This design was run with modified .lib files in place of the original ASAP7 PDK's. Gate delays, capacitances and power were changed (see the excerpt below), so these are not the results of the original ASAP7. The PDK's .lef, .gds and wire RC files are unchanged.

## src/rtl/branch_ctrl_if.sv

```systemverilog
// Bundle between the pipeline and the branch controller: the fetch-side
// prediction lookup, the EX-stage resolution inputs and the redirect/flush
// outputs. The pipeline side uses master; the controller uses slave.
interface branch_ctrl_if #(
  parameter int WordSize = 32
);
  logic [WordSize-1:0] if_pc;
  logic                pred_taken;
  logic                ex_valid;
  logic [WordSize-1:0] ex_pc;
  logic [1:0]          ex_branch_cond;
  logic                ex_branch_taken;
  logic                ex_pred_taken;
  logic [WordSize-1:0] ex_target;
  logic [WordSize-1:0] ex_fallthrough;
  logic                redirect_valid;
  logic [WordSize-1:0] redirect_pc;
  logic                flush;
  logic [15:0]         mispredict_count;

  modport master (
    output if_pc, ex_valid, ex_pc, ex_branch_cond, ex_branch_taken,
           ex_pred_taken, ex_target, ex_fallthrough,
    input  pred_taken, redirect_valid, redirect_pc, flush, mispredict_count
  );

  modport slave (
    input  if_pc, ex_valid, ex_pc, ex_branch_cond, ex_branch_taken,
           ex_pred_taken, ex_target, ex_fallthrough,
    output pred_taken, redirect_valid, redirect_pc, flush, mispredict_count
  );
endinterface

```

## src/rtl/branch_ctrl.sv

```systemverilog
// Branch resolution and redirect controller. A tagless table of 2-bit
// saturating counters feeds fetch predictions; EX-stage resolutions train the
// table, and a mispredict launches a one-cycle redirect pulse followed by a
// flush lasting FlushCycles cycles in total.
module branch_ctrl #(
  parameter int WordSize    = 32,
  parameter int BhtEntries  = 16,
  parameter int FlushCycles = 2
) (
  input  logic           clk,
  input  logic           rstn,
  branch_ctrl_if.slave   bus
);

  localparam int IdxW = $clog2(BhtEntries);
  localparam int CntW = (FlushCycles > 1) ? $clog2(FlushCycles) : 1;

  typedef enum logic [1:0] {
    IDLE     = 2'd0,
    REDIRECT = 2'd1,
    FLUSH    = 2'd2
  } state_t;

  state_t          state;
  logic [CntW-1:0] flush_cnt;
  logic [1:0]      bht [BhtEntries];

  logic [IdxW-1:0] if_idx;
  logic [IdxW-1:0] ex_idx;
  logic            accept;
  logic            is_cond;
  logic            mispredict;
  logic            unused_pc;

  assign if_idx = bus.if_pc[IdxW+1:2];
  assign ex_idx = bus.ex_pc[IdxW+1:2];

  // Word-offset and upper PC bits never participate in indexing.
  assign unused_pc = ^{bus.if_pc[WordSize-1:IdxW+2], bus.if_pc[1:0],
                       bus.ex_pc[WordSize-1:IdxW+2], bus.ex_pc[1:0]};

  // The lookup reads the array before any same-cycle update lands.
  assign bus.pred_taken = bht[if_idx][1];

  // Only resolutions arriving while idle are acted on; the rest are squashed.
  assign accept = bus.ex_valid && (state == IDLE);

  // Decode the branch kind and decide whether the carried prediction was wrong.
  always_comb begin
    // NOTE: every output of this block gets a default first so no path
    // through the case leaves a value unassigned and infers a latch.
    is_cond    = 1'b0;
    mispredict = 1'b0;
    case (bus.ex_branch_cond)
      2'd1, 2'd2: begin
        is_cond    = 1'b1;
        mispredict = accept && (bus.ex_pred_taken != bus.ex_branch_taken);
      end
      2'd3:    mispredict = accept && !bus.ex_pred_taken;
      default: mispredict = 1'b0;
    endcase
  end

  // Train the counter selected by the EX PC on accepted conditional branches.
  always_ff @(posedge clk or negedge rstn) begin
    // NOTE: the table has a defined reset value (weakly not-taken), so it is
    // built from resettable flops rather than an unreset RAM.
    if (!rstn) begin
      for (int i = 0; i < BhtEntries; i++) bht[i] <= 2'b01;
    end else if (accept && is_cond) begin
      if (bus.ex_branch_taken) begin
        if (bht[ex_idx] != 2'b11) bht[ex_idx] <= bht[ex_idx] + 2'd1;
      end else begin
        if (bht[ex_idx] != 2'b00) bht[ex_idx] <= bht[ex_idx] - 2'd1;
      end
    end
  end

  // Redirect/flush sequencer with registered outputs and mispredict counter.
  always_ff @(posedge clk or negedge rstn) begin
    // NOTE: state is updated with non-blocking assignments so every register
    // samples the values from before this edge, whatever the statement order.
    if (!rstn) begin
      state                <= IDLE;
      flush_cnt            <= '0;
      bus.redirect_valid   <= 1'b0;
      bus.flush            <= 1'b0;
      bus.redirect_pc      <= '0;
      bus.mispredict_count <= '0;
    end else begin
      case (state)
        IDLE: begin
          bus.redirect_valid <= 1'b0;
          bus.flush          <= 1'b0;
          if (mispredict) begin
            state              <= REDIRECT;
            bus.redirect_valid <= 1'b1;
            bus.flush          <= 1'b1;
            // A jump always goes to its target; a conditional follows its outcome.
            bus.redirect_pc    <= (bus.ex_branch_cond == 2'd3 || bus.ex_branch_taken)
                                  ? bus.ex_target : bus.ex_fallthrough;
            if (bus.mispredict_count != 16'hFFFF)
              bus.mispredict_count <= bus.mispredict_count + 16'd1;
          end
        end
        REDIRECT: begin
          bus.redirect_valid <= 1'b0;
          if (FlushCycles == 1) begin
            state     <= IDLE;
            bus.flush <= 1'b0;
          end else begin
            state     <= FLUSH;
            bus.flush <= 1'b1;
            flush_cnt <= CntW'(FlushCycles - 2);
          end
        end
        FLUSH: begin
          bus.redirect_valid <= 1'b0;
          if (flush_cnt == '0) begin
            state     <= IDLE;
            bus.flush <= 1'b0;
          end else begin
            flush_cnt <= flush_cnt - 1'b1;
          end
        end
        default: begin
          state              <= IDLE;
          bus.redirect_valid <= 1'b0;
          bus.flush          <= 1'b0;
        end
      endcase
    end
  end

endmodule
```

## src/flat_wrapper.sv

```systemverilog
// flat-port wrapper written by rule: the top's interface ports become plain ports
module branch_ctrl_flat 
#(
  parameter int WordSize    = 32,
  parameter int BhtEntries  = 16,
  parameter int FlushCycles = 2
)
  (clk, rstn, bus_if_pc, bus_ex_valid, bus_ex_pc, bus_ex_branch_cond, bus_ex_branch_taken, bus_ex_pred_taken, bus_ex_target, bus_ex_fallthrough, bus_pred_taken, bus_redirect_valid, bus_redirect_pc, bus_flush, bus_mispredict_count);
  branch_ctrl_if #(.WordSize(WordSize)) bus_i ();
  input  logic clk;
  input  logic rstn;
  input wire logic [$bits(bus_i.if_pc)-1:0] bus_if_pc;
  input wire logic [$bits(bus_i.ex_valid)-1:0] bus_ex_valid;
  input wire logic [$bits(bus_i.ex_pc)-1:0] bus_ex_pc;
  input wire logic [$bits(bus_i.ex_branch_cond)-1:0] bus_ex_branch_cond;
  input wire logic [$bits(bus_i.ex_branch_taken)-1:0] bus_ex_branch_taken;
  input wire logic [$bits(bus_i.ex_pred_taken)-1:0] bus_ex_pred_taken;
  input wire logic [$bits(bus_i.ex_target)-1:0] bus_ex_target;
  input wire logic [$bits(bus_i.ex_fallthrough)-1:0] bus_ex_fallthrough;
  output wire logic [$bits(bus_i.pred_taken)-1:0] bus_pred_taken;
  output wire logic [$bits(bus_i.redirect_valid)-1:0] bus_redirect_valid;
  output wire logic [$bits(bus_i.redirect_pc)-1:0] bus_redirect_pc;
  output wire logic [$bits(bus_i.flush)-1:0] bus_flush;
  output wire logic [$bits(bus_i.mispredict_count)-1:0] bus_mispredict_count;
  assign bus_i.if_pc = bus_if_pc;
  assign bus_i.ex_valid = bus_ex_valid;
  assign bus_i.ex_pc = bus_ex_pc;
  assign bus_i.ex_branch_cond = bus_ex_branch_cond;
  assign bus_i.ex_branch_taken = bus_ex_branch_taken;
  assign bus_i.ex_pred_taken = bus_ex_pred_taken;
  assign bus_i.ex_target = bus_ex_target;
  assign bus_i.ex_fallthrough = bus_ex_fallthrough;
  assign bus_pred_taken = bus_i.pred_taken;
  assign bus_redirect_valid = bus_i.redirect_valid;
  assign bus_redirect_pc = bus_i.redirect_pc;
  assign bus_flush = bus_i.flush;
  assign bus_mispredict_count = bus_i.mispredict_count;
  branch_ctrl #(.WordSize(WordSize), .BhtEntries(BhtEntries), .FlushCycles(FlushCycles)) u_core (.clk(clk), .rstn(rstn), .bus(bus_i));
endmodule
```

## config.mk

```make
export PLATFORM = asap7
export DESIGN_NAME = branch_ctrl_flat
export DESIGN_NICKNAME = d
export VERILOG_FILES = /design/src/rtl/branch_ctrl_if.sv /design/src/rtl/branch_ctrl.sv /design/src/flat_wrapper.sv
export SDC_FILE = /design/constraint.sdc
export NUM_CORES = 1
export LEC_CHECK = 0
export BC_NLDM_LIB_FILES = /design/modified/asap7sc7p5t_AO_RVT_FF_nldm_211120.lib /design/modified/asap7sc7p5t_INVBUF_RVT_FF_nldm_220122.lib /design/modified/asap7sc7p5t_OA_RVT_FF_nldm_211120.lib /design/modified/asap7sc7p5t_SIMPLE_RVT_FF_nldm_211120.lib /design/modified/asap7sc7p5t_SEQ_RVT_FF_nldm_220123.lib
export BUFFER_PORTS_ARGS = -buffer_cell BUFx4_ASAP7_75t_R
export CORE_ASPECT_RATIO = 1.25
export CORE_UTILIZATION = 50
export CORNER = BC
export DETAILED_ROUTE_END_ITERATION = 7
export PLACE_DENSITY = 0.79
export SLEW_MARGIN = 20
export SYNTH_ARGS = -nofsm -noshare
export SYNTH_HDL_FRONTEND = slang
export SYNTH_SLANG_ARGS = --single-unit
```

## constraint.sdc

```tcl
# times in ps, capacitances in fF
create_clock -name clk -period 250 [get_ports clk]
set_input_delay 37.5 -clock clk [delete_from_list [all_inputs] [get_ports clk]]
set_output_delay 37.5 -clock clk [all_outputs]
set_load 1 [all_outputs]
```

## asap7_excerpts/config.mk

```make
# Excerpt of asap7/config.mk
# The design's config.mk overrides what is set with ?=.
export DONT_USE_CELLS          = *x1p*_ASAP7* *xp*_ASAP7*
export DONT_USE_CELLS          += SDF* ICG*
export MIN_ROUTING_LAYER       ?= M2
export MIN_CLK_ROUTING_LAYER   ?= M4
export MAX_ROUTING_LAYER       ?= M7
```

## asap7_excerpts/tech.lef

```lef
# Excerpt of asap7/lef/asap7_tech_1x_201209.lef
LAYER M1
  TYPE ROUTING ;
  DIRECTION VERTICAL ;
  PITCH 0.036 ;
  WIDTH 0.018 ;
END M1
LAYER M2
  TYPE ROUTING ;
  DIRECTION HORIZONTAL ;
  WIDTH 0.018 ;
  PITCH 0.045 0.036 ;
END M2
LAYER M3
  TYPE ROUTING ;
  DIRECTION VERTICAL ;
  PITCH 0.036 ;
  WIDTH 0.018 ;
END M3
LAYER M4
  TYPE ROUTING ;
  DIRECTION HORIZONTAL ;
  PITCH 0.048 ;
  WIDTH 0.024 ;
END M4
LAYER M5
  TYPE ROUTING ;
  DIRECTION VERTICAL ;
  PITCH 0.048 ;
  WIDTH 0.024 ;
END M5
LAYER M6
  TYPE ROUTING ;
  DIRECTION HORIZONTAL ;
  PITCH 0.064 ;
  WIDTH 0.032 ;
END M6
LAYER M7
  TYPE ROUTING ;
  DIRECTION VERTICAL ;
  PITCH 0.064 ;
  WIDTH 0.032 ;
  TYPE ROUTING ;
  DIRECTION VERTICAL ;
END M7
# Excerpt of asap7/lef/asap7sc7p5t_28_R_1x_220121a.lef
SITE asap7sc7p5t
  CLASS CORE ;
  SIZE 0.054 BY 0.270 ;
END asap7sc7p5t
```

## asap7_excerpts/setRC.tcl

```tcl
# Excerpt of asap7/setRC.tcl
# kohm/um and fF/um, for estimates until the routed wires are extracted.
set_layer_rc -layer M2 -resistance 4.62311E-02 -capacitance 1.84542E-01
set_layer_rc -layer M3 -resistance 3.63251E-02 -capacitance 1.53955E-01
set_layer_rc -layer M4 -resistance 2.03083E-02 -capacitance 1.89434E-01
set_layer_rc -layer M5 -resistance 1.93005E-02 -capacitance 1.71593E-01
set_layer_rc -layer M6 -resistance 1.18619E-02 -capacitance 1.76146E-01
set_layer_rc -layer M7 -resistance 1.25311E-02 -capacitance 1.47030E-01
set_wire_rc -signal -resistance 3.23151E-02 -capacitance 1.73323E-01
set_wire_rc -clock -resistance 5.13971E-02 -capacitance 1.44549E-01
```

## asap7_excerpts/modified/cells.lib

```liberty
/* Modified .lib (not the original ASAP7 values) */
/* An excerpt, not the whole library; the values are the modified ones that the flow read. Cells:
   for some kinds of gate, the type with the most instances after synthesis of run 1. Some cells of
   the worst setup path after layout of run 1 are included. Delay tables are given for some arcs of
   that path, cut to the rows and columns near its slews and loads. Of an arc's conditions, only
   those that set its delay on the path are kept. Further tables are examples, with their first few
   index points only. All files have the units and conditions of the first. Other cells, attributes
   and tables are omitted. */
/* /design/modified/asap7sc7p5t_AO_RVT_FF_nldm_211120.lib (modified) */
library (asap7sc7p5t_AO_RVT_FF_nldm_211120) {
  delay_model : table_lookup;
  capacitive_load_unit (1,ff);
  leakage_power_unit : "1pW";
  time_unit : "1ps";
  voltage_unit : "1V";
  input_threshold_pct_fall : 50;
  input_threshold_pct_rise : 50;
  nom_voltage : 0.77;
  output_threshold_pct_fall : 50;
  output_threshold_pct_rise : 50;
  slew_lower_threshold_pct_fall : 10;
  slew_lower_threshold_pct_rise : 10;
  slew_upper_threshold_pct_fall : 90;
  slew_upper_threshold_pct_rise : 90;
  lu_table_template (delay_template_7x7_x1) {
    variable_1 : input_net_transition;
    variable_2 : total_output_net_capacitance;
  }
  power_lut_template (power_template_7x7_x1) {
    variable_1 : input_transition_time;
    variable_2 : total_output_net_capacitance;
  }
  cell (AOI21x1_ASAP7_75t_R) {
    area : 0.11664;
    leakage_power () {
      value : 63.0182;
    }
    pin (Y) {
      direction : output;
      function : "(!A1 * !B) + (!A2 * !B)";
      timing () {
        related_pin : "B";
        timing_sense : negative_unate;
        timing_type : combinational;
        when : "(A1 * !A2)";
        cell_rise (delay_template_7x7_x1) {
          index_1 ("10, 20");
          index_2 ("2.88, 5.76");
          values ( \
            "13.376, 20.0884", \
            "16.2724, 23.0151" \
          );
        }
      }
      internal_power () {
        related_pin : "B";
        when : "(!A1 * !A2)";
        rise_power (power_template_7x7_x1) {
          index_1 ("5, 10, 20");
          index_2 ("0.36, 0.72, 1.44");
          values ( \
            "0.347536, 0.352653, 0.357971", \
            "0.341687, 0.344526, 0.349534", \
            "0.34623, 0.347245, 0.349067" \
          );
        }
      }
    }
    pin (A1) {
      direction : input;
      capacitance : 1.46295;
    }
    pin (A2) {
      direction : input;
      capacitance : 1.28593;
    }
    pin (B) {
      direction : input;
      capacitance : 1.46511;
    }
  }
}
/* /design/modified/asap7sc7p5t_INVBUF_RVT_FF_nldm_220122.lib (modified) */
library (asap7sc7p5t_INVBUF_RVT_FF_nldm_211120) {
  lu_table_template (delay_template_7x7_x1) {
    variable_1 : input_net_transition;
    variable_2 : total_output_net_capacitance;
  }
  cell (BUFx2_ASAP7_75t_R) {
    area : 0.0729;
    leakage_power () {
      value : 37.4008;
    }
    pin (Y) {
      direction : output;
      function : "A";
    }
    pin (A) {
      direction : input;
      capacitance : 0.513567;
    }
  }
  cell (BUFx3_ASAP7_75t_R) {
    area : 0.08748;
    pin (Y) {
      direction : output;
      function : "A";
      timing () {
        related_pin : "A";
        timing_sense : positive_unate;
        timing_type : combinational;
        cell_rise (delay_template_7x7_x1) {
          index_1 ("10, 20, 40, 80");
          index_2 ("2.88, 5.76, 11.52");
          values ( \
            "13.4476, 16.0746, 20.9041", \
            "15.9205, 18.5589, 23.3492", \
            "19.2269, 21.8951, 26.7694", \
            "23.5307, 26.2707, 31.1636" \
          );
        }
      }
    }
    pin (A) {
      direction : input;
      capacitance : 0.617227;
    }
  }
  cell (INVx1_ASAP7_75t_R) {
    area : 0.04374;
    leakage_power () {
      value : 18.2651;
    }
    pin (Y) {
      direction : output;
      function : "!A";
      timing () {
        related_pin : "A";
        timing_sense : negative_unate;
        timing_type : combinational;
        cell_rise (delay_template_7x7_x1) {
          index_1 ("5, 10");
          index_2 ("0.72, 1.44");
          values ( \
            "3.60364, 4.97388", \
            "4.62915, 6.14069" \
          );
        }
      }
    }
    pin (A) {
      direction : input;
      capacitance : 0.676879;
    }
  }
}
/* /design/modified/asap7sc7p5t_OA_RVT_FF_nldm_211120.lib (modified) */
library (asap7sc7p5t_OA_RVT_FF_nldm_211120) {
  lu_table_template (delay_template_7x7_x1) {
    variable_1 : input_net_transition;
    variable_2 : total_output_net_capacitance;
  }
  power_lut_template (power_template_7x7_x1) {
    variable_1 : input_transition_time;
    variable_2 : total_output_net_capacitance;
  }
  cell (OA211x2_ASAP7_75t_R) {
    area : 0.11664;
    leakage_power () {
      value : 76.909;
    }
    pin (Y) {
      direction : output;
      function : "(A1 * B * C) + (A2 * B * C)";
      internal_power () {
        related_pin : "C";
        when : "(!A1 * A2 * B)";
        rise_power (power_template_7x7_x1) {
          index_1 ("5, 10, 20");
          index_2 ("1.44, 2.88");
          values ( \
            "0.256383, 0.263086", \
            "0.254006, 0.260481", \
            "0.251055, 0.256525" \
          );
        }
      }
    }
    pin (A1) {
      direction : input;
      capacitance : 0.530343;
    }
    pin (A2) {
      direction : input;
      capacitance : 0.559011;
    }
    pin (B) {
      direction : input;
      capacitance : 0.428277;
    }
    pin (C) {
      direction : input;
      capacitance : 0.438316;
    }
  }
  cell (OA21x2_ASAP7_75t_R) {
    area : 0.10206;
    pin (Y) {
      direction : output;
      function : "(A1 * B) + (A2 * B)";
      timing () {
        related_pin : "A1";
        timing_sense : positive_unate;
        timing_type : combinational;
        cell_rise (delay_template_7x7_x1) {
          index_1 ("20, 40");
          index_2 ("1.44, 2.88");
          values ( \
            "19.8808, 22.383", \
            "23.9828, 26.5476" \
          );
        }
      }
    }
    pin (A1) {
      direction : input;
      capacitance : 0.60599;
    }
    pin (A2) {
      direction : input;
      capacitance : 0.63552;
    }
    pin (B) {
      direction : input;
      capacitance : 0.623595;
    }
  }
}
/* /design/modified/asap7sc7p5t_SIMPLE_RVT_FF_nldm_211120.lib (modified) */
library (asap7sc7p5t_SIMPLE_RVT_FF_nldm_250407) {
  lu_table_template (delay_template_7x7) {
    variable_1 : input_net_transition;
    variable_2 : total_output_net_capacitance;
  }
  cell (AND2x2_ASAP7_75t_R) {
    area : 0.08748;
    cell_leakage_power : 44.7809;
    leakage_power () {
      value : 44.7809;
    }
    pin (Y) {
      direction : output;
      function : "(A * B)";
      timing () {
        related_pin : "A";
        timing_sense : positive_unate;
        timing_type : combinational;
        cell_rise (delay_template_7x7) {
          index_1 ("5, 10, 20");
          index_2 ("1.44, 2.88");
          values ( \
            "10.2619, 12.019", \
            "10.9468, 12.7023", \
            "12.1692, 13.934" \
          );
        }
      }
    }
    pin (A) {
      direction : input;
      capacitance : 0.650356;
    }
    pin (B) {
      direction : input;
      capacitance : 0.663563;
    }
  }
  cell (NAND2x1_ASAP7_75t_R) {
    area : 0.08748;
    cell_leakage_power : 31.3998;
    leakage_power () {
      value : 31.3998;
    }
    pin (Y) {
      direction : output;
      function : "(!A) + (!B)";
      timing () {
        related_pin : "A";
        timing_sense : negative_unate;
        timing_type : combinational;
        cell_fall (delay_template_7x7) {
          index_1 ("20, 40");
          index_2 ("0.72, 1.44, 2.88");
          values ( \
            "5.03668, 6.30448, 8.54489", \
            "5.90318, 7.51826, 10.2183" \
          );
        }
      }
    }
    pin (A) {
      direction : input;
      capacitance : 1.20846;
    }
    pin (B) {
      direction : input;
      capacitance : 1.21022;
    }
  }
  cell (NOR2x1_ASAP7_75t_R) {
    area : 0.08748;
    cell_leakage_power : 27.5237;
    leakage_power () {
      value : 27.5237;
    }
    pin (Y) {
      direction : output;
      function : "(!A * !B)";
      timing () {
        related_pin : "A";
        timing_sense : negative_unate;
        timing_type : combinational;
        cell_rise (delay_template_7x7) {
          index_1 ("5, 10");
          index_2 ("0.72, 1.44");
          values ( \
            "6.45256, 8.24906", \
            "7.61158, 9.46542" \
          );
        }
      }
    }
    pin (A) {
      direction : input;
      capacitance : 1.23107;
    }
    pin (B) {
      direction : input;
      capacitance : 1.24773;
    }
  }
  cell (OR3x1_ASAP7_75t_R) {
    area : 0.08748;
    cell_leakage_power : 52.4208;
    leakage_power () {
      value : 52.4208;
    }
    pin (Y) {
      direction : output;
      function : "(A) + (B) + (C)";
      timing () {
        related_pin : "A";
        timing_sense : positive_unate;
        timing_type : combinational;
        cell_rise (delay_template_7x7) {
          index_1 ("5, 10");
          index_2 ("0.72, 1.44");
          values ( \
            "5.79161, 6.99834", \
            "6.60748, 7.81573" \
          );
        }
      }
    }
    pin (A) {
      direction : input;
      capacitance : 0.823656;
    }
    pin (B) {
      direction : input;
      capacitance : 0.772616;
    }
    pin (C) {
      direction : input;
      capacitance : 0.814298;
    }
  }
  cell (TIEHIx1_ASAP7_75t_R) {
    area : 0.04374;
    cell_leakage_power : 0.596744;
    leakage_power () {
      value : 0.596744;
    }
    pin (H) {
      direction : output;
      function : "1";
    }
  }
  cell (XNOR2x2_ASAP7_75t_R) {
    area : 0.16038;
    cell_leakage_power : 111.143;
    leakage_power () {
      value : 111.143;
    }
    pin (Y) {
      direction : output;
      function : "(A * B) + (!A * !B)";
      timing () {
        related_pin : "A";
        timing_sense : non_unate;
        timing_type : combinational;
        cell_rise (delay_template_7x7) {
          index_1 ("5, 10");
          index_2 ("1.44, 2.88");
          values ( \
            "15.5515, 17.252", \
            "16.418, 18.1226" \
          );
        }
      }
    }
    pin (A) {
      direction : input;
      capacitance : 1.28787;
    }
    pin (B) {
      direction : input;
      capacitance : 1.20706;
    }
  }
}
/* /design/modified/asap7sc7p5t_SEQ_RVT_FF_nldm_220123.lib (modified) */
library (asap7sc7p5t_SEQ_RVT_FF_nldm_220123) {
  lu_table_template (delay_template_7x7) {
    variable_1 : input_net_transition;
    variable_2 : total_output_net_capacitance;
  }
  power_lut_template (passive_power_template_7x1) {
    variable_1 : input_transition_time;
  }
  cell (DFFASRHQNx1_ASAP7_75t_R) {
    area : 0.37908;
    leakage_power () {
      value : 137.283;
    }
    pin (QN) {
      direction : output;
      function : "IQN";
      timing () {
        related_pin : "CLK";
        timing_sense : non_unate;
        timing_type : rising_edge;
        cell_rise (delay_template_7x7) {
          index_1 ("10, 20, 40");
          index_2 ("2.88, 5.76, 11.52");
          values ( \
            "47.8334, 57.5094, 74.0094", \
            "50.5411, 60.2201, 76.7139", \
            "54.4694, 64.1477, 80.6348" \
          );
        }
      }
    }
    pin (CLK) {
      direction : input;
      capacitance : 0.684287;
      internal_power () {
        when : "(!D * !RESETN * !SETN * !QN)";
        rise_power (passive_power_template_7x1) {
          index_1 ("5, 10, 20");
          values ( \
            "0.424815, 0.418668, 0.412714" \
          );
        }
      }
    }
    pin (D) {
      direction : input;
      capacitance : 0.847863;
    }
    pin (RESETN) {
      direction : input;
      capacitance : 1.09196;
    }
    pin (SETN) {
      direction : input;
      capacitance : 1.58367;
    }
    ff (IQN,IQNN) {
      clear : "!SETN";
      clocked_on : "CLK";
      next_state : "!D";
      preset : "!RESETN";
    }
  }
}
```

# results with the modified .lib
Use of the excerpt's cells after synthesis of run 1 --
Cells by type:
- INVx1 | count 109, area 4.768 µm²
- DFFASRHQNx1 | count 84, area 31.843 µm²
- NAND2x1 | count 61, area 5.336 µm²
- OA211x2 | count 55, area 6.415 µm²
- AOI21x1 | count 54, area 6.299 µm²
- OA21x2 | count 34, area 3.470 µm²
- OR3x1 | count 29, area 2.537 µm²
- BUFx2 | count 20, area 1.458 µm²
- NOR2x1 | count 18, area 1.575 µm²
- AND2x2 | count 13, area 1.137 µm²
- XNOR2x2 | count 11, area 1.764 µm²
- BUFx3 | count 3, area 0.262 µm²
- TIEHIx1 | count 1, area 0.044 µm²
- types not in the excerpt (11) | count 56, area 6.080 µm²
- all cells | count 548, area 72.987 µm²

Worst setup path after layout of run 1, arc by arc --
Loads are pin plus wire capacitance. Wire resistance can move a delay away from a plain table lookup.
Launch: path kind register -> register, clock arrival at the launching flip-flop 43.9 ps
Arcs:
- DFFASRHQNx1 | pins CLK -> QN, edges rise -> rise, wire delay to the input 0.0 ps, input slew 20.2 ps, fanout 3, output load 3.54 fF, cell delay 52.7 ps, arrival at the output 96.7 ps
- NAND2x1 | pins A -> Y, edges rise -> fall, wire delay to the input 0.2 ps, input slew 31.8 ps, fanout 1, output load 0.48 fF, cell delay 5.1 ps, arrival at the output 101.9 ps
- OA211x2 | pins C -> Y, edges fall -> fall, wire delay to the input 0.0 ps, input slew 5.3 ps, fanout 1, output load 0.94 fF, cell delay 26.0 ps, arrival at the output 127.8 ps
- AO21x1 | pins B -> Y, edges fall -> fall, wire delay to the input 0.1 ps, input slew 9.7 ps, fanout 1, output load 0.83 fF, cell delay 14.9 ps, arrival at the output 142.8 ps
- AO221x1 | pins C -> Y, edges fall -> fall, wire delay to the input 0.1 ps, input slew 7.0 ps, fanout 3, output load 3.04 fF, cell delay 25.9 ps, arrival at the output 168.8 ps
- OA211x2 | pins A1 -> Y, edges fall -> fall, wire delay to the input 0.4 ps, input slew 18.7 ps, fanout 1, output load 1.55 fF, cell delay 25.2 ps, arrival at the output 194.4 ps
- AOI21x1 | pins B -> Y, edges fall -> rise, wire delay to the input 0.2 ps, input slew 11.3 ps, fanout 3, output load 3.44 fF, cell delay 14.9 ps, arrival at the output 209.5 ps
- BUFx3 | pins A -> Y, edges rise -> rise, wire delay to the input 0.4 ps, input slew 23.7 ps, fanout 12, output load 11.24 fF, cell delay 22.9 ps, arrival at the output 232.9 ps
- OA21x2 | pins A1 -> Y, edges rise -> rise, wire delay to the input 1.6 ps, input slew 25.2 ps, fanout 1, output load 0.87 fF, cell delay 19.9 ps, arrival at the output 254.4 ps
- AO21x1 | pins B -> Y, edges rise -> rise, wire delay to the input 0.1 ps, input slew 7.2 ps, fanout 1, output load 0.94 fF, cell delay 10.6 ps, arrival at the output 265.0 ps
At the end point: arrival time 265.1 ps, required time 280.3 ps, slack 15.2 ps

# results with the modified .lib
==> metrics.md, run 1 <==
| Metric | Value |
|---|---|
| Post-CTS Setup Inserts | `0` |
| Max Cap Violations | `0` |
| Layout cell share with drive strength beyond 1 | `about 37%` |
| Reg clk slew, reported paths | `between 20 and 25 ps` |
| Yosys warnings | `1` |
| Status | `completed` |
| Largest net degree at the start of global routing | `65` |
| Initial Util | `51.3%` |
| Vias | `5557` |
| CP top delay family | `compound AO/OA/AOI/OAI gates` |
| Vias in the first global route | `5392` |
| Worst EP required | `around 280 ps` |
| Slew Limit Fails | `0` |
| DR iter-0 viols | `59` |
| Sequential-to-total area share from yosys stat | `43.6%` |
| Global route total overflow | `0` |
| # resized after CTS | `0` |
| Diodes inserted | `0` |
| TritonCTS clock tree | `done` |
| Worst Tran Pin Value | `175 ps` |
| Final Util | `about two thirds` |
| WP data arrival | `about 270 ps` |
| Unrepaired setup endpoints after global routing | `false` |
| Total CTS buffers | `9` |
| Worst setup SP type | `flop` |
| Hold buffers post-CTS | `0` |
| Final setup fails | `0` |
| GRT M3 Usage | `19.8%` |
| Worst-path maximum fanout | `12` |
| Fin. Hold Viols | `0` |
| First-pass GRT wire length | `2550 um` |
| Synth Register Bits | `84` |
| Power density over the cells | `21900 nW/um2` |
| Post-Route WL | `between 1500 and 2000 um` |
| Clock Path Buffers | `2` |
| Setup TNS | `0 ps` |
| Cells after Synth | `around 550` |
| Setup WS pre-CTS | `~2.5 ps` |
| Syn_area_per_cell | `0.133 um2` |
| Clk Latency, worst-skew pair | `45 ps` |
| Mapped Area | `about 73 um2` |
| DR WL/cell | `between 1.5 and 2 um` |
| Fin nets | `about 890` |
| Post-synth cell types | `24` |
| DR pass1 iterations | `4` |
| Top-area cell type share of the netlist area | `43.6%` |
| Port Buffers | `129` |
| Hpwl dp | `between 1000 and 1500 um` |
| CP bufs+invs | `1` |
| FMAX | `~4300 MHz` |
| Max IR drop VDD | `7750 uV` |
| Grt M2 use | `19.4%` |
| Standard-cell row count | `49` |
| Min-Delay Path Class | `in -> async` |
| Critical path class | `reg -> reg` |
| Static leakage | `~31 nW` |
| Design Area, Final | `~93 um2` |
| CP max-delay cell | `DFFASRHQNx1` |
| GRT Util Overall | `under 10%` |
| Core Region | `142 um2` |
| Period utilization | `about 94%` |
| Crit path setup slack, layout | `approximately 15 ps` |
| Clk sink count | `84` |
| Area leader, netlist | `DFFASRHQNx1` |
| Boundary Pins | `186` |
| Die height | `~16 um` |
| Crit-path cells | `NAND2x1 > OA211x2 > AO21x1 > AO221x1 > OA211x2 > AOI21x1 > BUFx3 > OA21x2 > AO21x1` |
| Layout fillers | `764` |
| H-tree Lvls | `3` |
| Die span in x | `around 13 um` |
| Post-Place Cell Area | `91.7 um2` |
| Fin Hold WS | `3.80 ps` |
| Max-Slew Margin vs Limit | `between 40% and 50%` |
| Via density | `approximately 6.5` |
| Routed Antenna Nets | `0` |
| M4 usage | `under 10%` |
| DR DRC count | `0` |
| Root Buffer | `BUFx4` |
| Tmin final | `approximately 230 ps` |
| Die footprint | `between 150 and 200 um2` |
| Ranking of synthesized cells by area | `DFFASRHQNx1 44%, OA211x2 8.8%, AOI21x1 8.6%` |
| Global route hottest layer | `M3` |
| Setup crit end kind | `flop` |
| Final Skew | `around 4.2 ps` |
| Slowest stage delay, CP | `53 ps` |
| P&R area growth vs syn | `27.6%` |
| Gpl congestion | `about 0.57` |
[cell families after synthesis]
group | share of synthesized area [%]
XOR/XNOR | 2.42
buffers and inverters | 10.2
AO/OA/AOI/OAI | 26.6
flip-flops | 43.6
AND/OR/NAND/NOR | 17.0
other | 0.0599
[registers in the layout, indices dropped and copies added, names as in the netlist]
register,flops
u_core.state,2
u_core.bht,32
u_core.bus.redirect_pc,32
u_core.bus.redirect_valid,1
u_core.bus.mispredict_count,16
u_core.bus.flush,1
[worst paths after layout]
| path | start | to | slack [ps] | cells after the start |
|---|---|---|---|---|
| min in group clk | bus_ex_target[23] | u_core.bus.redirect_pc[23] | 19 | 4 |
| max in group asynchronous | rstn | u_core.bus.flush | 150 | 2 |
| min reg2reg | u_core.bus.redirect_pc[3] | u_core.bus.redirect_pc[3] | 40 | 1 |
| min | rstn | u_core.bht[29] | 4 | 1 |
| max reg2reg | u_core.bht[27] | u_core.bht[14] | 15 | 9 |
| max | u_core.bht[27] | u_core.bht[14] | 15 | 9 |
[power by group]
part,total (W),switching [W],internal [W]
clock network,0.000328,0.000214,0.000114
logic,0.000759,0.000332,0.000426
registers,0.000949,0.000127,0.000822
[worst reg2reg max path, delay by kind of cell, from the launching register on]
family,cells,stage delay (ps)
buf+inv,1,23
flops,1,53
simple gates,1,5
compound gates,7,140
[final cells by class]
cell class              count  area, um2  share of cell area, %
clock inverters             6      0.467                  0.501
well taps                  98       2.86                   3.07
repair buffers            145       15.0                   16.1
clock buffers               9      0.919                  0.986
multi-input cells         324       33.6                   36.1
tie cells                  84       3.67                   3.95
inverters                 109       4.77                   5.12
flip-flops and latches     84       31.8                   34.2
[cell usage after synthesis]
master and instances:
AO221x1 1, OA33x2 2, BUFx4f 1, BUFx2 20
NAND3x1 1, OR2x2 5, BUFx6f 6, INVx1 109
BUFx3 3, OAI21x1 12, AND2x2 13, OA211x2 55
XNOR2x2 11, AOI21x1 54, NAND2x2 1, OA21x2 34
NAND2x1 61, NOR2x1 18, TIEHIx1 1, AO21x1 16
AND3x1 1, OR4x1 10, OR3x1 29, DFFASRHQNx1 84
[metal layers]
metal,share of wire [%],routed length (um)
M2,32,489
M3,51,790
M4,13,202
M5,4.1,64
M6,0,0
M7,0,0
[stage by stage]
| step | total power, W | std cells |
|---|---|---|
| 6_report | 0.00204 | 859 |
| 5_1_grt | 0.00209 | 859 |
| 4_1_cts | 0.00204 | 859 |
| 3_5_place_dp | 0.00173 | 844 |
| 3_3_place_gp | 0.00171 | 844 |
| 2_1_floorplan | 0.00144 | 631 |
[placed cells by master (no fill, tap or decap), types with 10 or more instances in the layout]
| master | instances |
|---|---|
| NOR2x1 | 18 |
| DFFASRHQNx1 | 84 |
| TIEHIx1 | 84 |
| OA211x2 | 55 |
| AND2x2 | 13 |
| OAI21x1 | 12 |
| OA21x2 | 34 |
| NAND2x1 | 61 |
| OR3x1 | 29 |
| INVx1 | 110 |
| XNOR2x2 | 11 |
| OR4x1 | 10 |
| AOI21x1 | 54 |
| BUFx4 | 138 |
| AO21x1 | 16 |
Note: power is estimated with default switching activity, not from simulation.
==> run 2, diff against run 1 <==
--- a/config.mk
+++ b/config.mk
@@ -11,7 +11,7 @@
 export CORE_UTILIZATION = 50
 export CORNER = BC
 export DETAILED_ROUTE_END_ITERATION = 7
-export PLACE_DENSITY = 0.79
+export PLACE_DENSITY = 0.78
 export SLEW_MARGIN = 20
 export SYNTH_ARGS = -nofsm -noshare
 export SYNTH_HDL_FRONTEND = slang
# results with the modified .lib
==> metrics.md, run 2 (same netlist as run 1, synthesis figures left out) <==
| Metric | Value |
|---|---|
| Clock Path Buffers | `2 (unchanged)` |
| FF-to-FF Start | `u_core.bht[27]` |
| DR pass1 iterations | `3 (-1)` |
| Most frequent CP cell | `OA211x2` |
| Crit-path cells | `NAND2x1 > OA211x2 > AO21x1 > AO221x1 > OA211x2 > AOI21x1 > BUFx6f > NOR2x1 > OAI21x1` |
| TritonCTS clock tree | `done` |
| Root Buffer | `BUFx4` |
| Static leakage | `31.2 nW (about the same)` |
| Flop2flop setup slack | `9 ps (-6 ps)` |
| P&R area growth vs syn | `27.7% (about the same)` |
| Vias | `5482 (-1.3%)` |
| Standard-cell row count | `49 (unchanged)` |
| DR DRC count | `0 (unchanged)` |
| Max Cap Violations | `0 (unchanged)` |
| Core Region | `142 um2 (unchanged)` |
| DR WL/cell | `1.78 um (-1.1%)` |
| Commonest non-fill, non-tap cells in the layout | `138 x BUFx4, 110 x INVx1, 84 x DFFASRHQNx1, 84 x TIEHIx1, 61 x NAND2x1` |
| Total CTS buffers | `9 (unchanged)` |
| R2R depth | `9 (unchanged)` |
| Layout cell share with drive strength beyond 1 | `36.8% (unchanged)` |
| Slowest stage delay, CP | `55 ps (+2 ps)` |
| Clk sink count | `84 (unchanged)` |
| Initial Util | `51.3% (unchanged)` |
| PnR Total Power | `0.00203 W (about the same)` |
| Setup TNS | `0 ps (unchanged)` |
| Critical path class | `reg -> reg` |
| Setup crit end kind | `flop` |
| # resized after CTS | `0 (unchanged)` |
| Most common cell after layout, fill and taps aside | `BUFx4` |
| Largest net degree at the start of global routing | `65 (unchanged)` |
| Power density over the cells | `21800 nW/um2 (-0.11%)` |
| Worst setup SP type | `flop` |
| Clk Latency, worst-skew pair | `44 ps (about the same)` |
| Period utilization | `96.4% (+2.4 points)` |
| Worst Tran Pin Value | `127 ps (-48.5 ps)` |
| Worst r2r dst | `u_core.bht[10]` |
| Die height | `15.5 um (unchanged)` |
| WP data arrival | `271 ps (+6 ps)` |
| Fin. Hold Viols | `0 (unchanged)` |
| Layout fillers | `798 (+4.5%)` |
| Hold buffers post-CTS | `0 (unchanged)` |
| Final setup fails | `0 (unchanged)` |
| Min-Delay Path Class | `in -> async` |
| Status | `completed` |
| Die span in x | `12.8 um (unchanged)` |
| Gpl congestion | `0.539 (-4.6%)` |
| Via density | `6.38 (-1.3%)` |
| Global route total overflow | `0 (unchanged)` |
| Routed Antenna Nets | `0 (unchanged)` |
| FMAX | `4150 MHz (-2.5%)` |
| H-tree Lvls | `3 (unchanged)` |
| Tmin final | `241 ps (+6.12 ps)` |
| Slew Limit Fails | `0 (unchanged)` |
| Boundary Pins | `186 (unchanged)` |
| Port Buffers | `129 (unchanged)` |
| Max IR drop VDD | `6220 uV (-20%)` |
| Hpwl dp | `1250 um (-0.42%)` |
| Final Skew | `3.81 ps (-0.417 ps)` |
| Max-Slew Margin vs Limit | `60.3% (+15 points)` |
| DR iter-0 viols | `110 (+86%)` |
| Worst-path maximum fanout | `24 (+12)` |
| Die footprint | `199 um2 (unchanged)` |
| Diodes inserted | `0 (unchanged)` |
| Reg clk slew, reported paths | `20 ps (about the same)` |
| Fin nets | `892 (unchanged)` |
| Post-Route WL | `1530 um (-1.1%)` |
| GRT Util Overall | `9.60% (-0.12 points)` |
| CP max-delay cell | `DFFASRHQNx1` |
| Unrepaired setup endpoints after global routing | `false` |
| Worst EP required | `281 ps (about the same)` |
| Largest regs | `u_core.bht (32), u_core.bus.redirect_pc (32), u_core.bus.mispredict_count (16)` |
| Vias in the first global route | `5433 (+0.76%)` |
| Post-CTS Setup Inserts | `0 (unchanged)` |
| First-pass GRT wire length | `2530 um (-0.75%)` |
run 2: cell count changes in the layout (fill, tap and decap cells not counted):
cell	before	now
BUFx3	9	8
BUFx6f	7	8
run 2: worst max path at each step:
stage               cells past startpoint           start             end  slack [ps]
floorplan                              11    bus_ex_pc[3]  u_core.bht[31]          12
global placement                       10    bus_ex_pc[3]  u_core.bht[22]           6
detailed placement                     10    bus_ex_pc[3]  u_core.bht[14]           6
CTS                                     9  u_core.bht[27]  u_core.bht[14]          15
global route                            9  u_core.bht[27]  u_core.bht[22]           7
finish                                  9  u_core.bht[27]  u_core.bht[10]           9
run 2: layout make-up:
cell class	count	area, um2	share of cell area [%]
Inverter	109	4.77	5.12
Clock inverter	6	0.467	0.501
Clock buffer	9	0.919	0.986
Sequential cell	84	31.8	34.2
Multi-Input combinational cell	324	33.6	36.1
Tap cell	98	2.86	3.07
Timing Repair Buffer	145	15.0	16.1
Tie cell	84	3.67	3.94
run 2: worst max-delay path: cells and delay by family, from the launching register on:
family	cells	cell delay, ps
DFF	1	54
AOI/OAI and AO/OA	6	117
buffers and inverters	1	17
and+or+nand+nor	2	25
run 2: metal layers:
| metal | share of wire [%] | GRT usage, % | up-vias | routed length, um |
|---|---|---|---|---|
| M2 | 32 | 19.0 | 2952 | 482 |
| M6 | 0 | 0 | 0 | 0 |
| M1 | - | - | 2128 | - |
| M4 | 13 | 5.28 | 68 | 202 |
| M3 | 51 | 19.8 | 334 | 785 |
| M7 | 0 | 0 | - | 0 |
| M5 | 3.9 | 2.94 | 0 | 60 |
run 2: stage by stage:
stage	worst slack [ps]	util, %	std cells	hold slack [ps]	instance area, um2
after floorplan	11.7	-	631	11.7	76.6
after global placement	6.46	64.6	844	39.7	91.8
after detailed placement	5.94	64.6	844	39.8	91.8
after CTS	15.4	65.5	859	8.12	93.2
after global routing	6.97	65.5	859	0.410	93.2
final	9.07	65.5	859	4.10	93.2
run 2: power breakdown:
group | internal, W | total (W) | switching [W]
Clock | 0.000114 | 0.000326 | 0.000212
Sequential | 0.000822 | 0.000949 | 0.000127
Combinational | 0.000427 | 0.000759 | 0.000332
Total | 0.00136 | 0.00203 | 0.000671
==> run 3, diff against run 2 <==
--- a/config.mk
+++ b/config.mk
@@ -10,6 +10,7 @@
 export CORE_ASPECT_RATIO = 1.25
 export CORE_UTILIZATION = 50
 export CORNER = BC
+export CTS_BUF_LIST = BUFx16f_ASAP7_75t_R
 export DETAILED_ROUTE_END_ITERATION = 7
 export PLACE_DENSITY = 0.78
 export SLEW_MARGIN = 20
# results with the modified .lib
==> metrics.md, run 3 (same netlist as run 1, synthesis figures left out) <==
| Metric | Value |
|---|---|
| Status | `completed` |
| First-pass GRT wire length | `2540 um (+0.28%)` |
| Commonest non-fill, non-tap cells in the layout | `129 x BUFx4, 110 x INVx1, 84 x DFFASRHQNx1, 84 x TIEHIx1, 61 x NAND2x1` |
| Clk Latency, worst-skew pair | `35 ps (-9 ps)` |
| Power density over the cells | `24600 nW/um2 (+13%)` |
| Root Buffer | `BUFx16f` |
| M2 Wirelength | `489 um (+1.5%)` |
| Crit path setup slack, layout | `11.3 ps (+2.25 ps)` |
| Max-Slew Margin vs Limit | `57.4% (-2.9 points)` |
| Clock Path Buffers | `2 (unchanged)` |
| Standard-cell row count | `49 (unchanged)` |
| Global route total overflow | `0 (unchanged)` |
| Design Area, Final | `95.1 um2 (+2.1%)` |
| Worst setup SP type | `flop` |
| R2R depth | `9 (unchanged)` |
| DR DRC count | `0 (unchanged)` |
| H-tree Lvls | `3 (unchanged)` |
| Fin. Hold Viols | `0 (unchanged)` |
| Layout Cells excl Fill | `859 (unchanged)` |
| Routed Antenna Nets | `0 (unchanged)` |
| Tmin final | `239 ps (-2.25 ps)` |
| Clk sink count | `84 (unchanged)` |
| M4 WL | `195 um (-3.5%)` |
| Worst-path maximum fanout | `24 (unchanged)` |
| FMAX | `4190 MHz (+0.94%)` |
| Period utilization | `95.5% (-0.90 points)` |
| Static leakage | `32.2 nW (+3.1%)` |
| Via density | `6.37 (-0.15%)` |
| Hold buffers post-CTS | `0 (unchanged)` |
| WP data arrival | `257 ps (-15 ps)` |
| Worst EP required | `268 ps (-13 ps)` |
| Post-CTS Setup Inserts | `0 (unchanged)` |
| Worst Tran Pin Value | `136 ps (+9.42 ps)` |
| Unrepaired setup endpoints after global routing | `false` |
| Hpwl dp | `1250 um (unchanged)` |
| Cell Count Post-Placement | `844 (unchanged)` |
| Gpl congestion | `0.539 (unchanged)` |
| Critical path class | `reg -> reg` |
| Diodes inserted | `0 (unchanged)` |
| Setup WS pre-CTS | `5.94 ps (unchanged)` |
| Min-Delay Path Class | `in -> async` |
| Port Buffers | `129 (unchanged)` |
| M3 wire len | `791 um (+0.76%)` |
| Max Cap Violations | `0 (unchanged)` |
| Post-Route WL | `1530 um (+0.26%)` |
| Boundary Pins | `186 (unchanged)` |
| TritonCTS clock tree | `done` |
| Initial Util | `51.3% (unchanged)` |
| P&R area growth vs syn | `30.4%` |
| Total CTS buffers | `9 (unchanged)` |
| Vias | `5474 (-0.15%)` |
| Reg clk slew, reported paths | `9 ps (-11 ps)` |
| Setup TNS | `0 ps (unchanged)` |
| Setup crit end kind | `flop` |
| Largest net degree at the start of global routing | `65 (unchanged)` |
| Die span in x | `12.8 um (unchanged)` |
| Die height | `15.5 um (unchanged)` |
| Post-Place Cell Area | `91.8 um2 (unchanged)` |
| DR iter-0 viols | `134 (+22%)` |
| Core Region | `142 um2 (unchanged)` |
| PnR Total Power | `0.00234 W (+15%)` |
| Final Skew | `3.60 ps (-0.208 ps)` |
| Register area | `31.8 um2 (unchanged)` |
| Layout cell share with drive strength beyond 1 | `36.8% (unchanged)` |
| Final setup fails | `0 (unchanged)` |
| Slew Limit Fails | `0 (unchanged)` |
| Max IR drop VDD | `8700 uV (+40%)` |
| # resized after CTS | `0 (unchanged)` |
| Die footprint | `199 um2 (unchanged)` |
| Most common cell after layout, fill and taps aside | `BUFx4` |
| Vias in the first global route | `5404 (-0.53%)` |
| Multi-input logic area | `33.6 um2 (unchanged)` |
| GRT Util Overall | `9.65% (+0.046 points)` |
| Layout fillers | `791 (-0.88%)` |
| Fin nets | `892 (unchanged)` |
| DR WL/cell | `1.79 um (+0.26%)` |
| DR pass1 iterations | `3 (unchanged)` |
| Largest regs | `u_core.bht (32), u_core.bus.redirect_pc (32), u_core.bus.mispredict_count (16)` |
==> run 3: cell count changes in the layout (fill, tap and decap cells not counted) <==
cell / previous run / this run
BUFx16f: 0 / 9
BUFx4: 138 / 129
==> run 3: through the flow <==
step                      util [%]  hold WS (ps)
final                         66.9          15.7
after global routing          66.9          13.7
after CTS                     66.9          21.5
after detailed placement      64.6          39.8
after global placement        64.6          39.7
after floorplan                  -          11.7
==> run 3: path summary, 6_finish.rpt <==
| path | start | end | slack (ps) |
|---|---|---|---|
| min in group clk | bus_ex_target[23] | u_core.bus.redirect_pc[23] | 31 |
| min | rstn | u_core.bus.redirect_pc[4] | 16 |
| max in group asynchronous | rstn | u_core.state[0] | 150 |
| min reg2reg | u_core.bus.redirect_pc[7] | u_core.bus.redirect_pc[7] | 40 |
| max | u_core.bht[27] | u_core.bht[10] | 11 |
| max reg2reg | u_core.bht[27] | u_core.bht[10] | 11 |
==> run 3: critical path: stages, from the launching register on <==
cell and delay, ps:
DFFASRHQNx1 52, NAND2x1 5, OA211x2 26, AO21x1 15, AO221x1 26, OA211x2 26
AOI21x1 13, BUFx6f 18, NOR2x1 20, OAI21x1 12
==> run 3: area by class of cell <==
cell class	count	share of cell area, %
repair buffers	145	15.8
inverters	109	5.01
clock buffers	9	3.03
tie cells	84	3.86
multi-input cells	324	35.3
clock inverters	6	0.490
well taps	98	3.00
flip-flops and latches	84	33.5
==> run 3: per-layer routing <==
metal  share of wire (%)  vias to the layer above  track usage, %
M1                     -                     2128               -
M2                    32                     2964            19.0
M3                    52                      317            19.9
M4                    13                       65            5.52
M5                   3.7                        0            2.82
M6                     0                        0               0
M7                     0                        -               0
==> run 3: report_power, final <==
part,leakage [nW],internal (W),switching [W],total (W)
clock,1.44,0.000377,0.000246,0.000623
combinational,23.4,0.000427,0.000332,0.000760
sequential,7.31,0.000830,0.000127,0.000957
